===== config.mk =====
export PLATFORM = asap7
export DESIGN_NAME = qeciphy_tx_framer
export DESIGN_NICKNAME = d
export VERILOG_FILES = /design/src/rtl/qeciphy_tx_framer.sv
export SDC_FILE = /design/constraint.sdc
export NUM_CORES = 1
export LEC_CHECK = 0
export BUFFER_PORTS_ARGS = -buffer_cell BUFx4_ASAP7_75t_R
export CORE_ASPECT_RATIO = 2
export CORE_UTILIZATION = 35
export CORNER = BC
export DETAILED_ROUTE_END_ITERATION = 7
export HOLD_SLACK_MARGIN = 6.0
export PLACE_DENSITY_LB_ADDON = 0.3
export SKIP_LAST_GASP = 1
export SYNTH_ARGS = -nofsm -noshare
export SYNTH_HDL_FRONTEND = slang
export SYNTH_SLANG_ARGS = --single-unit

===== constraint.sdc =====
# times in ps, capacitances in fF
create_clock -name clk_i -period 640 [get_ports clk_i]
set_clock_uncertainty 15 [all_clocks]
set_input_delay 32 -clock clk_i [delete_from_list [all_inputs] [get_ports clk_i]]
set_output_delay 32 -clock clk_i [all_outputs]
set_load 1 [all_outputs]

===== src/rtl/qeciphy_tx_framer.sv =====
// TX framer: inserts FAW / CRC-16 words into the user stream on boundary strobes, idle-fills otherwise.
// Optional macro QECIPHY_TX_FRAMER_CRC_ERR_INJ_EN adds crc_err_inj_i for CRC error injection.
module qeciphy_tx_framer #(
  parameter int                DATA_W    = 64,
  parameter logic [DATA_W-1:0] FAW_WORD  = 64'hF628_F628_F628_F628,
  parameter logic [DATA_W-1:0] IDLE_WORD = 64'h0707_0707_0707_0707,
  parameter logic [7:0]        CRC_TAG   = 8'hC3
) (
  input  logic              clk_i,
  input  logic              rst_n_i,
  input  logic              faw_boundary_i,
  input  logic              crc_boundary_i,
  input  logic [DATA_W-1:0] s_tdata_i,
  input  logic              s_tvalid_i,
  output logic              s_tready_o,
  output logic [DATA_W-1:0] tx_data_o,
  output logic [1:0]        tx_type_o,
  output logic [15:0]       frame_count_o,
  output logic              locked_o
`ifdef QECIPHY_TX_FRAMER_CRC_ERR_INJ_EN
  ,
  input  logic              crc_err_inj_i
`endif
);

  typedef enum logic {ST_SYNC, ST_RUN} state_t;
  typedef enum logic [1:0] {
    TY_DATA = 2'b00,
    TY_IDLE = 2'b01,
    TY_FAW  = 2'b10,
    TY_CRC  = 2'b11
  } type_t;

  state_t            r_state;
  type_t             r_type;
  logic [DATA_W-1:0] r_data;
  logic [15:0]       r_crc;
  logic [15:0]       r_frame_cnt;
  logic              r_locked;

  logic              w_run;
  logic              w_faw_sel;
  logic              w_crc_sel;
  logic              w_data_sel;
  logic [15:0]       w_crc16;
  logic [15:0]       w_crc_next;
  logic [DATA_W-1:0] w_word;
  type_t             w_type;

  // CRC-16/0x1021, whole word per cycle, MSB first
  function automatic logic [15:0] crc16_word(input logic [15:0] crc_in,
                                             input logic [DATA_W-1:0] d_in);
    logic [15:0]       c;
    logic [DATA_W-1:0] d;
    logic              fb;
    c = crc_in;
    d = d_in;
    for (int unsigned i = 0; i < DATA_W; i++) begin
      fb = c[15] ^ d[DATA_W-1];
      c  = {c[14:0], 1'b0};
      if (fb) c = c ^ 16'h1021;
      d  = d << 1;
    end
    return c;
  endfunction

  assign w_run      = (r_state == ST_RUN);
  assign s_tready_o = w_run && !faw_boundary_i && !crc_boundary_i;
  assign w_faw_sel  = faw_boundary_i;
  assign w_crc_sel  = !faw_boundary_i && crc_boundary_i && w_run;
  assign w_data_sel = s_tready_o && s_tvalid_i;

`ifdef QECIPHY_TX_FRAMER_CRC_ERR_INJ_EN
  logic r_inj_armed;

  assign w_crc16 = r_crc ^ {15'd0, r_inj_armed};

  // A pulse coinciding with a CRC word arms for the following one unless already armed.
  always_ff @(posedge clk_i or negedge rst_n_i) begin
    if (!rst_n_i) begin
      r_inj_armed <= 1'b0;
    end else if (w_crc_sel) begin
      r_inj_armed <= crc_err_inj_i && !r_inj_armed;
    end else begin
      r_inj_armed <= r_inj_armed || crc_err_inj_i;
    end
  end
`else
  assign w_crc16 = r_crc;
`endif

  always_comb begin
    w_word     = IDLE_WORD;
    w_type     = TY_IDLE;
    w_crc_next = r_crc;
    if (w_faw_sel) begin
      w_word     = FAW_WORD;
      w_type     = TY_FAW;
      w_crc_next = 16'hFFFF;
    end else if (w_crc_sel) begin
      w_word     = {CRC_TAG, {(DATA_W-24){1'b0}}, w_crc16};
      w_type     = TY_CRC;
      w_crc_next = 16'hFFFF;
    end else if (w_data_sel) begin
      w_word     = s_tdata_i;
      w_type     = TY_DATA;
      w_crc_next = crc16_word(r_crc, s_tdata_i);
    end else if (w_run) begin
      w_crc_next = crc16_word(r_crc, IDLE_WORD);
    end
  end

  always_ff @(posedge clk_i or negedge rst_n_i) begin
    if (!rst_n_i) begin
      r_state     <= ST_SYNC;
      r_type      <= TY_IDLE;
      r_data      <= IDLE_WORD;
      r_crc       <= 16'hFFFF;
      r_frame_cnt <= '0;
      r_locked    <= 1'b0;
    end else begin
      r_type <= w_type;
      r_data <= w_word;
      r_crc  <= w_crc_next;
      if (w_faw_sel) begin
        r_state     <= ST_RUN;
        r_frame_cnt <= r_frame_cnt + 16'd1;
        r_locked    <= 1'b1;
      end
    end
  end

  assign tx_data_o     = r_data;
  assign tx_type_o     = r_type;
  assign frame_count_o = r_frame_cnt;
  assign locked_o      = r_locked;

endmodule


# Yosys cells after proc, flatten, opt, wreduce, memory -nomap -nowiden
# Cells that the tools add are included.
# Widths: inputs -> output; s select.
[word_totals]
rom_bits = 0
inputBits = 69
wordCells = 784
reg_bits = 99
output_inout_bits = 84
memories = 0
ramBits = 0
latch_bits = 0
[classes]
reduce_logical = 8
n_lt_le_gt_ge = 0
n_shift = 0
mul = 0
addsub = 1
bitwise_logic = 191
div_mod_pow = 0
n_eq_ne = 0
n_mux = 579
[ops]
columns = ["cell", "count"]
rows = [
  ["$mux 16", 445],
  ["$mux 13", 128],
  ["$not 3->3", 127],
  ["$mux 64", 3],
  ["$xor 1x1->1", 64],
  ["$add 16x1->16 const B", 1],
  ["$logic_and 1x1->1", 5],
  ["$mux 2", 2],
  ["$reduce_bool 4->1", 1],
  ["$logic_not 1->1", 2],
  ["$mux 1", 1],
]

# Logic depth before layout (Yosys ltp)
# Gate-level depths: netlist of the first run.
[depth]
ltp_word = 385
ltp_mapped = 18

# Worst setup path before layout of the first run
# OpenSTA, ideal clock, no wires.
[synth_path]
path_kind = "reg-to-reg"
startpoint = "register r_crc[11]"
endpoint = "register r_crc[12]"
path_buffers = 0
required_ps = 610.4
path_stages_with_launch = 18
synth_period_minus_slack_ps = 493.7
arrival_time_ps = 464.1
slack_ps = 146.3
cell_sequence = "DFFASRHQNx1 -> XNOR2x2 -> XNOR2x1 -> XNOR2x1 -> XNOR2x1 -> XOR2x2 -> XNOR2x1 -> XOR2x2 -> XOR2x1 -> XNOR2x2 -> XOR2x1 -> XNOR2x2 -> XNOR2x1 -> XNOR2x1 -> XNOR2x1 -> XNOR2x1 -> OA211x2 -> AO21x2"
[synth_via]
elab_chain_len = 313
word_cells_on_any_way = 677
[synth_lines]
columns = ["item", "line", "rtl"]
rows = [
  ["from (decl)", "37", "logic [15:0] r_crc;"],
  ["from (signal assigned)", "124", "r_crc <= w_crc_next;"],
  ["$not 3->3 (no source line)", "-", ""],
  ["$mux 13", "61", "if (fb) c = c ^ 16'h1021;"],
  ["$mux 16", "108", "end else if (w_run) begin"],
  ["$mux 16", "104", "end else if (w_data_sel) begin"],
  ["$mux 16", "100", "end else if (w_crc_sel) begin"],
  ["$mux 16", "96", "if (w_faw_sel) begin"],
  ["$mux 16", "108", ""],
  ["$mux 16", "104", ""],
  ["[297 not listed]", "-", ""],
  ["$mux 16 (on tied branches)", "100, 104", ""],
  ["$mux 16 (on tied branches)", "96, 100", ""],
  ["$not 3->3 (no source line) or $mux 16 (tied branches)", "-", ""],
  ["$mux 13", "61", ""],
  ["$mux 16", "108", ""],
  ["$mux 16 *", "104", ""],
  ["$mux 16 *", "100", ""],
  ["$mux 16 *", "96", ""],
]
# Mark *: on every way between the ends. The rest lies on a longest branch, timed or not. The select of a mux whose other input is x is not followed.
# A chain may end at the register's enable or synchronous reset.

# Worst setup path in the final report of the first run
[layout_path]
startpoint = "register r_crc[10]"
endpoint = "register r_crc[14]"
[layout_via]
elab_chain_len = 310
word_cells_on_any_way = 667
[layout_lines]
columns = ["item", "line"]
rows = [
  ["$mux 13", "61"],
  ["$mux 16", "108"],
  ["$mux 16", "104"],
  ["$mux 16", "100"],
  ["$mux 16", "96"],
  ["$not 3->3 (no source line)", "-"],
  ["$mux 13", "61"],
  ["$mux 16", "108"],
  ["[294 not listed]", "-"],
  ["$mux 16", "108"],
  ["$mux 16", "104"],
  ["$mux 16", "100"],
  ["$mux 16", "96"],
  ["$mux 16", "108"],
  ["$mux 16 *", "104"],
  ["$mux 16 *", "100"],
  ["$mux 16 *", "96"],
]
# Marked as above.

==> impl_summary.md, run 1 <==
Critical path
The type of element capturing the critical path is a flip-flop. The critical path is of the reg -> reg type. The worst setup path is launched from a flip-flop.

At the worst endpoint, the required time is 655 ps. The most critical setup path has its startpoint at r_crc[10]. Of all nets on the critical path, the largest fanout is 7. For the worst setup path, the data arrival time is 564 ps. The origin of the critical flop-to-flop path is r_crc[10].

Floorplanning
During I/O placement, the number of pins put on the boundary was 153. The row count is 96. The total area inside the core boundary comes to 337 um2. The overall die area is 425 um2.

The die extent in x is 15.1 um. The height of the die is 28.2 um. For this configuration, the core starts out at a cell density of 0.356.

Clocking
After clock tree synthesis, the repair step resized 0 gates. The clock tree from TritonCTS is built. The clock tree synthesis step divided the H-tree into 3 levels.

The clock transition at the register clock pins on the worst setup and hold paths after CTS is 17 ps. Clock tree synthesis selected as its root buffer the cell BUFx8_ASAP7_75t_R. Buffers inserted during clock tree synthesis total 9. The clock passes through at most 2 buffers.

The post-cts hold buffer count is 115. At the later pin of the worst-skew pair, clock insertion delay measures 45 ps. CTS saw 99 sinks.

After clock tree synthesis, the setup repair step added 0 buffers.

Placement
The post-placement worst setup slack is 97.6 ps. In this run the cell area measured after placement is 143 um2. The placed wire-length estimate after detailed placement is 2360 um. The count of buffers inserted at the top-level ports is 152.

The placer congestion estimate is 0.625.

STA
The number of max-slew violations in the final report was 0. Hold timing on the final database bottoms out at a slack of 6.02 ps. The time the worst path needs with I/O delays and setup is 549 ps. The maximum achievable frequency is 1.82 GHz. Setup repair after global routing left no endpoint under its margin. The setup TNS is 0 ps.

The count of endpoints failing hold in the final timing report came to 0. The worst slew margin relative to its limit is 0.540. Dividing the final minimum period by the clock period gives 0.858.

At the pin with the least slew margin, the transition time is 147 ps. In the post-route analysis, the smallest setup slack over all paths is 91.2 ps. Setup violations remaining at the end of the flow were counted as 0.

Route
Wire segments on M3 add up to 1730 um in the final route. The final route contains 7,533 vias. The wire length on M4 is 185 um. The routed design has 2930 um of wire. The detailed-route vias per instance is 5.81. Dividing the detail-routed wire length by the instance count gives 2.26 um. After detailed routing, the wire length on M2 is 873 um. For this run, the detailed router's first-pass iteration total came to 4.

The number of nets with antenna violations after routing is 0. The first routing iteration left 132 violations. The number of remaining DRC errors is 0.

Logic synthesis
Synthesis inferred 99 register bits. The mapped netlist covers 120 um2. Each instance of the synthesized netlist takes up on average 0.161 um2.

The most frequently used cell type in the post-synthesis netlist is XNOR2x2_ASAP7_75t_R. The cell count after synthesis came out at 747. For this run, the number of Yosys warnings is 1. By area the synthesized netlist is led by XNOR2x2_ASAP7_75t_R, DFFASRHQNx1_ASAP7_75t_R, XOR2x2_ASAP7_75t_R. Sorting the synthesized cells by how often they occur yields XNOR2x2_ASAP7_75t_R, INVx1_ASAP7_75t_R, DFFASRHQNx1_ASAP7_75t_R, XOR2x2_ASAP7_75t_R, XNOR2x1_ASAP7_75t_R. The share of synthesized area in the top cell type comes to 0.333. For this run, asynchronously set or reset flops after synthesis account for 1.00. For this run, the leading register cell type out of synthesis is DFFASRHQNx1_ASAP7_75t_R. The top cell type by total area after synthesis is XNOR2x2_ASAP7_75t_R. The number of library cell types mapped by synthesis is 26.

The sequential-to-total area share from yosys stat is 0.313.

Finish
The count of filler cells inserted in the layout is 1,643. The final-stage net count is 1,168. In the final layout, the share of cells above drive strength 1 is 0.588. The summed area of non-filler cells in the final layout is 154 um2. The number of antenna diodes in the final layout is 0.

The layout overhead on the synthesized area is 28.5%.

Global routing
The first global-routing pass estimated 4320 um of wire. After global routing the overflow that remains totals 0. The overall global routing resource usage is 0.0847.

The via count of the first global-routing pass is 7,485. Entering global routing, the biggest net connects 60 pins.

Job
The tool flagged a number of max-cap violations equal to 0.

Status
The run finished with clean final reports.

Hold path
In this run the worst hold path is classified as in -> async.
## state kept, by name, summed over array words and instances, names as in the netlist
register	flops
frame_count_o	16
locked_o	1
tx_type_o	2
tx_data_o	64
r_crc	16
## kinds of logic (layout without fill, tap and decap cells)
kind of cell           Yosys count  after routing  share of synthesized area
buffers and inverters          129            388                     0.0560
flip-flops                      99             99                      0.313
AO/OA/AOI/OAI                   90             90                     0.0819
AND/OR/NAND/NOR                 51             51                     0.0373
XOR/XNOR                       377            377                      0.511
other                            1             99                   0.000365
## per-stage QoR
| stage | instances | utilization |
|---|---|---|
| 6_report | 1296 | 0.457 |
| 2_1_floorplan | 845 | - |
| 3_5_place_dp | 1165 | 0.425 |
| 3_3_place_gp | 1165 | 0.425 |
| 5_1_grt | 1296 | 0.457 |
| 4_1_cts | 1296 | 0.457 |
## final cells by class
type                            count  area, um2  share of cell area
Sequential cell                    99       37.5               0.244
Tap cell                          192       5.60              0.0363
Timing Repair Buffer              271       24.2               0.157
Clock inverter                      3      0.262             0.00170
Tie cell                           99       4.33              0.0281
Multi-Input combinational cell    518       75.6               0.491
Inverter                          101       4.42              0.0287
Clock buffer                       13       2.07              0.0134
## placed cells by master (no fill, tap or decap)
cell,count
XNOR2x2_ASAP7_75t_R,249
AOI22x1_ASAP7_75t_R,9
BUFx4_ASAP7_75t_R,152
NOR2x1_ASAP7_75t_R,5
AND4x1_ASAP7_75t_R,1
XNOR2x1_ASAP7_75t_R,56
OA211x2_ASAP7_75t_R,9
XOR2x2_ASAP7_75t_R,69
AO21x1_ASAP7_75t_R,29
OAI21x1_ASAP7_75t_R,6
OR2x2_ASAP7_75t_R,4
BUFx3_ASAP7_75t_R,4
BUFx2_ASAP7_75t_R,117
NAND2x1_ASAP7_75t_R,5
AND3x1_ASAP7_75t_R,14
AO21x2_ASAP7_75t_R,2
DFFASRHQNx1_ASAP7_75t_R,99
BUFx8_ASAP7_75t_R,11
INVx4_ASAP7_75t_R,1
INVx3_ASAP7_75t_R,1
OA21x2_ASAP7_75t_R,18
XOR2x1_ASAP7_75t_R,3
AO32x1_ASAP7_75t_R,6
INVx5_ASAP7_75t_R,1
AND2x2_ASAP7_75t_R,11
TIEHIx1_ASAP7_75t_R,99
AOI21x1_ASAP7_75t_R,4
INVx1_ASAP7_75t_R,101
OR3x1_ASAP7_75t_R,11
AO221x1_ASAP7_75t_R,7
## final timing paths
path	to	slack (ps)	cells after the start
setup / recovery	r_crc[14]	91	17
hold / removal	tx_data_o[6]	6	2
setup reg to reg	r_crc[14]	91	17
hold reg to reg	r_crc[0]	35	1
max in group asynchronous	tx_data_o[58]	469	3
min in group clk_i	tx_data_o[3]	9	3
## per-layer routing
metal	global-route usage	vias up	share of wire
M1	-	2780	-
M2	0.150	4265	0.30
M3	0.208	389	0.59
M4	0.0165	99	0.063
M5	0.0300	0	0.045
M6	0	0	0
M7	0	-	0
## critical path, stage by stage, from the launching register on
cell and delay [ps]:
DFFASRHQNx1_ASAP7_75t_R 72, XNOR2x1_ASAP7_75t_R 34, XNOR2x1_ASAP7_75t_R 23, XNOR2x1_ASAP7_75t_R 27
XNOR2x1_ASAP7_75t_R 22, XNOR2x1_ASAP7_75t_R 20, XOR2x2_ASAP7_75t_R 32, XNOR2x2_ASAP7_75t_R 32
XNOR2x1_ASAP7_75t_R 26, XNOR2x1_ASAP7_75t_R 28, XOR2x2_ASAP7_75t_R 38, XNOR2x1_ASAP7_75t_R 23
XNOR2x1_ASAP7_75t_R 25, XNOR2x1_ASAP7_75t_R 27, XNOR2x1_ASAP7_75t_R 27, XNOR2x1_ASAP7_75t_R 21
OA211x2_ASAP7_75t_R 21, AO21x2_ASAP7_75t_R 12
Power of run 1 is not shown: default switching activity piles up to over one toggle a cycle in this logic, so the estimate is an artifact.
==> run 2, diff against run 1 <==
Settings changed: CORE_MARGIN set to 1.2.
==> run 2 against run 1 <==
  * Flip-flop and latch count unchanged
  * Register-to-register slack improved by 7 ps
  * Via count increased by 0.69%
  * Design area about the same
  * Highest routed layer is now M7
==> impl_summary.md, run 2 (synthesis results as in run 1) <==
STA
The setup TNS is 0 ps (unchanged). The number of failing setup endpoints in the final timing report was 0 (unchanged). Setup repair after global routing left no endpoint under its margin. The worst slew margin relative to its limit was 0.159 (-0.381). The count of endpoints failing hold in the final timing report is 0 (unchanged).

The maximum achievable frequency is 1.84 GHz (+1.3%). The share of the clock period used by the worst path was 0.847 (-0.0106). The number of max-slew violations in the final report was 0 (unchanged). The transition time of the tightest slew-check pin is 269 ps (+122 ps).

The time the worst path needs with I/O delays and setup is 542 ps (-6.79 ps).

Route
The total via count after detailed routing is 7,585 (+0.69%). The detailed-route vias per instance is 5.84 (+0.54%). The highest layer touched by signal routing is M7.

The post-detailed-route wirelength per cell was 2.29 um (+1.7%). The number of nets with antenna violations after routing came to 0 (unchanged). The M2 layer wirelength in the final routing came to 905 um (+3.7%). The number of remaining DRC errors is 0 (unchanged). The total detailed-routing wirelength is 2980 um (+1.8%).

The wire length on M4 is 175 um (-5.4%). The initial DRC count is 158 (+20%). The M3 wire length is 1760 um (+1.6%). The number of detailed-routing iterations run before antenna repair is 4 (unchanged).

Floorplanning
The initial core utilization is 0.356 (unchanged). The I/O pin count is 153 (unchanged). The placeable core region is 337 um2 (unchanged). The die extent in x was 15.5 um (+2.7%). The overall die area was 443 um2 (+4.1%). The height of the die is 28.6 um (+1.4%). The row count is 96 (unchanged).

Finish
The final standard cell utilization of the core came to 0.457 (about the same). The number of cells in the finished layout apart from fillers is 1,298 (+0.15%). In the layout the commonest cells are XNOR2x2_ASAP7_75t_R, BUFx4_ASAP7_75t_R, BUFx2_ASAP7_75t_R. The number of antenna repair diodes came to 0 (unchanged). The final-stage net count is 1,170 (+0.17%). The fraction of layout cells with a size suffix above 1 is 0.589 (+0.000745). The number of flip-flops in the largest register is 64 (unchanged). The layout overhead on the synthesized area is 28.6% (about the same).

The library cell used most frequently in the layout, excluding fill and tap cells, is XNOR2x2_ASAP7_75t_R. The count of filler cells inserted in the layout is 1,707 (+3.9%).

Status
The flow ran to the end, and the final reports show no timing, DRC or antenna violations.

Placement
The count of buffers inserted at the top-level ports is 152 (unchanged). The number of cells after detailed placement came to 1,164 (-0.086%). The placer congestion estimate is 0.597 (-4.6%). The placed wire-length estimate after detailed placement came to 2410 um (+2.0%).

Critical path
The largest driver fanout on the critical path is 6 (-1). STA classifies the critical path endpoint as a flip-flop. The worst setup path is launched from a flip-flop. The critical path is of the reg -> reg type. The required time at the worst-slack endpoint is 659 ps (+4 ps). The data arrival at the endpoint of the critical path is 561 ps (-3 ps).

Clocking
In this run the clock root is driven by a BUFx8_ASAP7_75t_R. The insertion delay to the later sink of the worst-skew pair is 45 ps (about the same). The clock transition at the register clock pins on the worst setup and hold paths after CTS is 16 ps (about the same). The number of H-tree levels is 3 (unchanged). The clock tree from TritonCTS is built. The number of gates given a new drive strength after cts is 0 (unchanged). The CTS buffer count is 9 (unchanged).

The number of clock sinks came to 99 (unchanged). The maximum number of buffers from clock root to sink is 2 (unchanged).

Global routing
The pin count of the biggest net entering global routing was 72 (+20%). The via count of the first global-routing pass is 7,400 (-1.1%). The overall global routing resource usage came to 0.0817 (-0.00292). The first-pass GRT wire length is 4370 um (+1.2%). The total congestion overflow after global routing is 0 (unchanged).

Job
The max-cap check violation count is 0 (unchanged).

Hold path
The tightest min-delay check is of the in -> reg type.
[run 2: worst max-delay path, stage by stage (launching register included)]
cell and delay, ps:
DFFASRHQNx1_ASAP7_75t_R 66, XNOR2x1_ASAP7_75t_R 39, XNOR2x1_ASAP7_75t_R 23, XNOR2x1_ASAP7_75t_R 27, XNOR2x1_ASAP7_75t_R 24, XNOR2x1_ASAP7_75t_R 20, XOR2x2_ASAP7_75t_R 33, XNOR2x2_ASAP7_75t_R 32
XNOR2x1_ASAP7_75t_R 24, XNOR2x1_ASAP7_75t_R 27, XOR2x2_ASAP7_75t_R 37, XNOR2x1_ASAP7_75t_R 22, XNOR2x1_ASAP7_75t_R 25, XNOR2x1_ASAP7_75t_R 27, XNOR2x1_ASAP7_75t_R 27, XNOR2x1_ASAP7_75t_R 21
OA211x2_ASAP7_75t_R 20, AO21x2_ASAP7_75t_R 13
[run 2: path summary, 6_finish.rpt]
| kind | start | end | slack, ps | cells after the start |
|---|---|---|---|---|
| min reg2reg | r_crc[0] | r_crc[0] | 37 | 1 |
| min | s_tvalid_i | tx_data_o[59] | 9 | 2 |
| max in group asynchronous | rst_n_i | r_crc[0] | 484 | 2 |
| max reg2reg | r_crc[14] | r_crc[14] | 98 | 17 |
| min in group asynchronous | rst_n_i | tx_data_o[40] | 15 | 2 |
| max | r_crc[14] | r_crc[14] | 98 | 17 |
[run 2: per-layer routing]
| layer | GRT usage | vias to the layer above |
|---|---|---|
| M3 | 0.201 | 397 |
| M4 | 0.0154 | 108 |
| M5 | 0.0300 | 2 |
| M1 | - | 2792 |
| M2 | 0.144 | 4284 |
| M6 | 0 | 2 |
| M7 | 0 | - |
[run 2: final cells by class]
cell class	instances	area, um2	share of cell area
inverters	101	4.42	0.0286
repair buffers	273	24.4	0.158
tie cells	99	4.33	0.0281
multi-input cells	518	75.6	0.490
well taps	192	5.60	0.0363
flip-flops and latches	99	37.5	0.243
clock inverters	3	0.262	0.00170
clock buffers	13	2.07	0.0134
[run 2: through the flow]
stage / cell area, um2 / setup WS (ps) / hold slack [ps]
floorplan: 124 / 146 / -8.79
global placement: 143 / 103 / 35.9
detailed placement: 143 / 102 / 36.1
CTS: 154 / 99.7 / 6.08
global route: 154 / 87.2 / 6.53
finish: 154 / 98.0 / 8.72
[run 2: repair_timing]
action / CTS / global route
setup buffers: 0 / 0
hold buffers: 117 / 1
endpoints found under the hold margin: 67 / 1
Power of run 2 is left out for the same reason.
==> run 3, diff against run 2 <==
Clock period 640 ps to 500 ps, I/O delays scaled along.
==> run 3 against run 2 <==
  * The run now ends with setup timing unresolved
  * Via count up 5.0%
  * Design area up 6.1%
  * Maximum frequency up 8.2%
  * Flip-flop and latch count unchanged
  * Clock-buffer cell count unchanged
  * Worst hold slack better by 1.1 ps
  * First-iteration DRC count down 34%
  * Critical path type unchanged
  * Largest cell class unchanged
==> impl_summary.md, run 3 (synthesis results as in run 1) <==
Status
The run finished, with violations left. The checks that failed: setup timing.

STA
The worst slew margin relative to its limit is 0.379 (+0.219). The time the worst path needs with I/O delays and setup was 501 ps (-40.9 ps). The transition time of the tightest slew-check pin is 199 ps (-70.2 ps). The number of max-slew violations in the final report was 0 (unchanged).

The number of failing setup endpoints in the final timing report is 1 (+1). The count of endpoints failing hold in the final timing report came to 0 (unchanged). Setup repair after global routing could not meet its margin everywhere.

The maximum achievable frequency came to 2.00 GHz (+8.2%). The share of the clock period used by the worst path was 1.00 (+0.155). The least setup slack across all paths after layout is -1.15 ps (-99.1 ps). The setup TNS is -1.15 ps (-1.15 ps).

Clocking
The maximum number of buffers from clock root to sink is 2 (unchanged). The number of H-tree levels is 3 (unchanged). The number of clock sinks is 99 (unchanged). The insertion delay to the later sink of the worst-skew pair is 44 ps (about the same).

The clock transition at the register clock pins on the worst setup and hold paths after CTS is 16 ps (about the same). The root buffer cell is BUFx8_ASAP7_75t_R. The CTS buffer count is 9 (unchanged). TritonCTS built the clock tree.

Hold path
The type of the worst min-delay path is in -> reg.

Floorplanning
The placeable core region is 337 um2 (unchanged). The overall die area is 443 um2 (unchanged). The height of the die is 28.6 um (unchanged). The die extent in x is 15.5 um (unchanged).

The I/O pin count is 153 (unchanged). The initial core utilization is 0.356 (unchanged). The row count is 96 (unchanged).

Global routing
The first-pass GRT wire length is 4560 um (+4.4%). The overall global routing resource usage came to 0.0849 (+0.00311). The pin count of the biggest net entering global routing is 63 (-13%). The total congestion overflow after global routing was 0 (unchanged). The via count of the first global-routing pass came to 7,888 (+6.6%).

Route
The number of detailed-routing iterations run before antenna repair is 4 (unchanged). The initial DRC count is 105 (-34%). The M3 wire length came to 1840 um (+4.8%).

The wire length on M4 came to 163 um (-6.9%). The M2 layer wirelength in the final routing is 950 um (+5.0%). The number of remaining DRC errors is 0 (unchanged).

The total detailed-routing wirelength is 3080 um (+3.6%). The detailed-route vias per instance is 5.67 (-3.0%). The total via count after detailed routing is 7,966 (+5.0%). The post-detailed-route wirelength per cell was 2.20 um (-4.3%). The number of nets with antenna violations after routing is 0 (unchanged).

Critical path
The type of element capturing the critical path is a flip-flop. The required time at the worst-slack endpoint is 515 ps (-144 ps). The number of buffers and inverters on the critical path is 0 (unchanged).

The data arrival at the endpoint of the critical path came to 516 ps (-45 ps). The most repeated library cell on the critical path is XNOR2x2_ASAP7_75t_R. The kind of start point of the critical path is a flip-flop.

The largest driver fanout on the critical path is 4 (-2). The kind of cell adding the most delay to the critical path is XOR/XNOR gates. The largest individual stage delay along the critical path comes from the cell DFFASRHQNx1_ASAP7_75t_R.

The worst setup path is of the reg -> reg kind. The maximum single-stage delay on the critical path is 56 ps (-10 ps). Traced cell by cell, the critical path runs through XNOR2x2, XOR2x2, XNOR2x2, XNOR2x2, XNOR2x2, XNOR2x1, XNOR2x2, XNOR2x2, XNOR2x1, XNOR2x2, XNOR2x2, XNOR2x1, XOR2x2, XNOR2x1, XOR2x2, OA211x2, AOI21x1.

Placement
The placed wire-length estimate after detailed placement was 2490 um (+3.5%). The placer congestion estimate was 0.616 (+3.3%). The count of buffers inserted at the top-level ports came to 152 (unchanged).

Finish
The number of flip-flops in the largest register is 64 (unchanged). The number of antenna repair diodes came to 0 (unchanged). Leaving out fill and tap cells, the most frequent cell in the layout is XNOR2x2_ASAP7_75t_R. The fraction of layout cells with a size suffix above 1 is 0.625 (+0.0363). The final-stage net count came to 1,278 (+9.2%). The layout overhead on the synthesized area is 36.5%. In the layout the commonest cells are XNOR2x2_ASAP7_75t_R, BUFx4_ASAP7_75t_R, BUFx2_ASAP7_75t_R. The count of filler cells inserted in the layout is 1,664 (-2.5%).

Job
The max-cap check violation count is 0 (unchanged).
[run 3: cell count changes in the layout (fill, tap and decap cells not counted), sizes merged]
| cell | delta |
|---|---|
| BUF | +108 |
| INV | -1 |
[run 3: timing repair]
| item | in CTS | in global routing |
|---|---|---|
| setup endpoints to repair | 3 | 7 |
| endpoints found under the hold margin | 92 | 0 |
| resized for setup | 0 | 2 |
| pin swaps | 2 | 35 |
| setup buffers | 5 | 14 |
| hold buffers | 151 | 0 |
[run 3: layout make-up]
class / count / area, um2 / share of cell area
multi-input combinational: 518 / 75.6 / 0.462
sequential: 99 / 37.5 / 0.229
timing repair buffer: 381 / 33.6 / 0.206
tap: 192 / 5.60 / 0.0342
inverter: 101 / 4.42 / 0.0270
tie: 99 / 4.33 / 0.0265
clock buffer: 13 / 2.33 / 0.0143
clock inverter: 2 / 0.190 / 0.00116
[run 3: path summary, 6_finish.rpt]
path	start	end	slack, ps	cells after the start
worst max-delay path	r_crc[15]	r_crc[6]	-1	17
worst min-delay path	s_tdata_i[63]	tx_data_o[63]	10	4
max in group asynchronous	rst_n_i	r_crc[15]	354	4
min in group asynchronous	rst_n_i	tx_data_o[41]	11	3
worst min register to register	frame_count_o[9]	frame_count_o[9]	37	2
worst max register to register	r_crc[15]	r_crc[6]	-1	17
[run 3: through the flow]
step	utilization	hold WS, ps	setup WS (ps)	instance area, um2	instances
6_report	0.485	9.86	-1.15	164	1405
5_1_grt	0.485	7.15	-8.61	164	1405
2_1_floorplan	-	-15.8	6.28	124	845
3_3_place_gp	0.440	28.7	-4.23	148	1220
3_5_place_dp	0.440	28.9	-3.08	148	1220
4_1_cts	0.481	7.57	-0.163	162	1391
[run 3: worst register-to-register path: cells and delay by family (launching register included)]
kind | cells | stage delay [ps]
xor+xnor | 15 | 386
flops | 1 | 56
compound gates | 2 | 32
[run 3: layer usage]
metal	share of wire	GRT usage	vias to the layer above
M1	-	-	3000
M2	0.31	0.151	4495
M3	0.60	0.212	369
M4	0.053	0.0145	102
M5	0.041	0.0279	0
M6	0	0	0
M7	0	0	-
Power of run 3 is left out for the same reason.
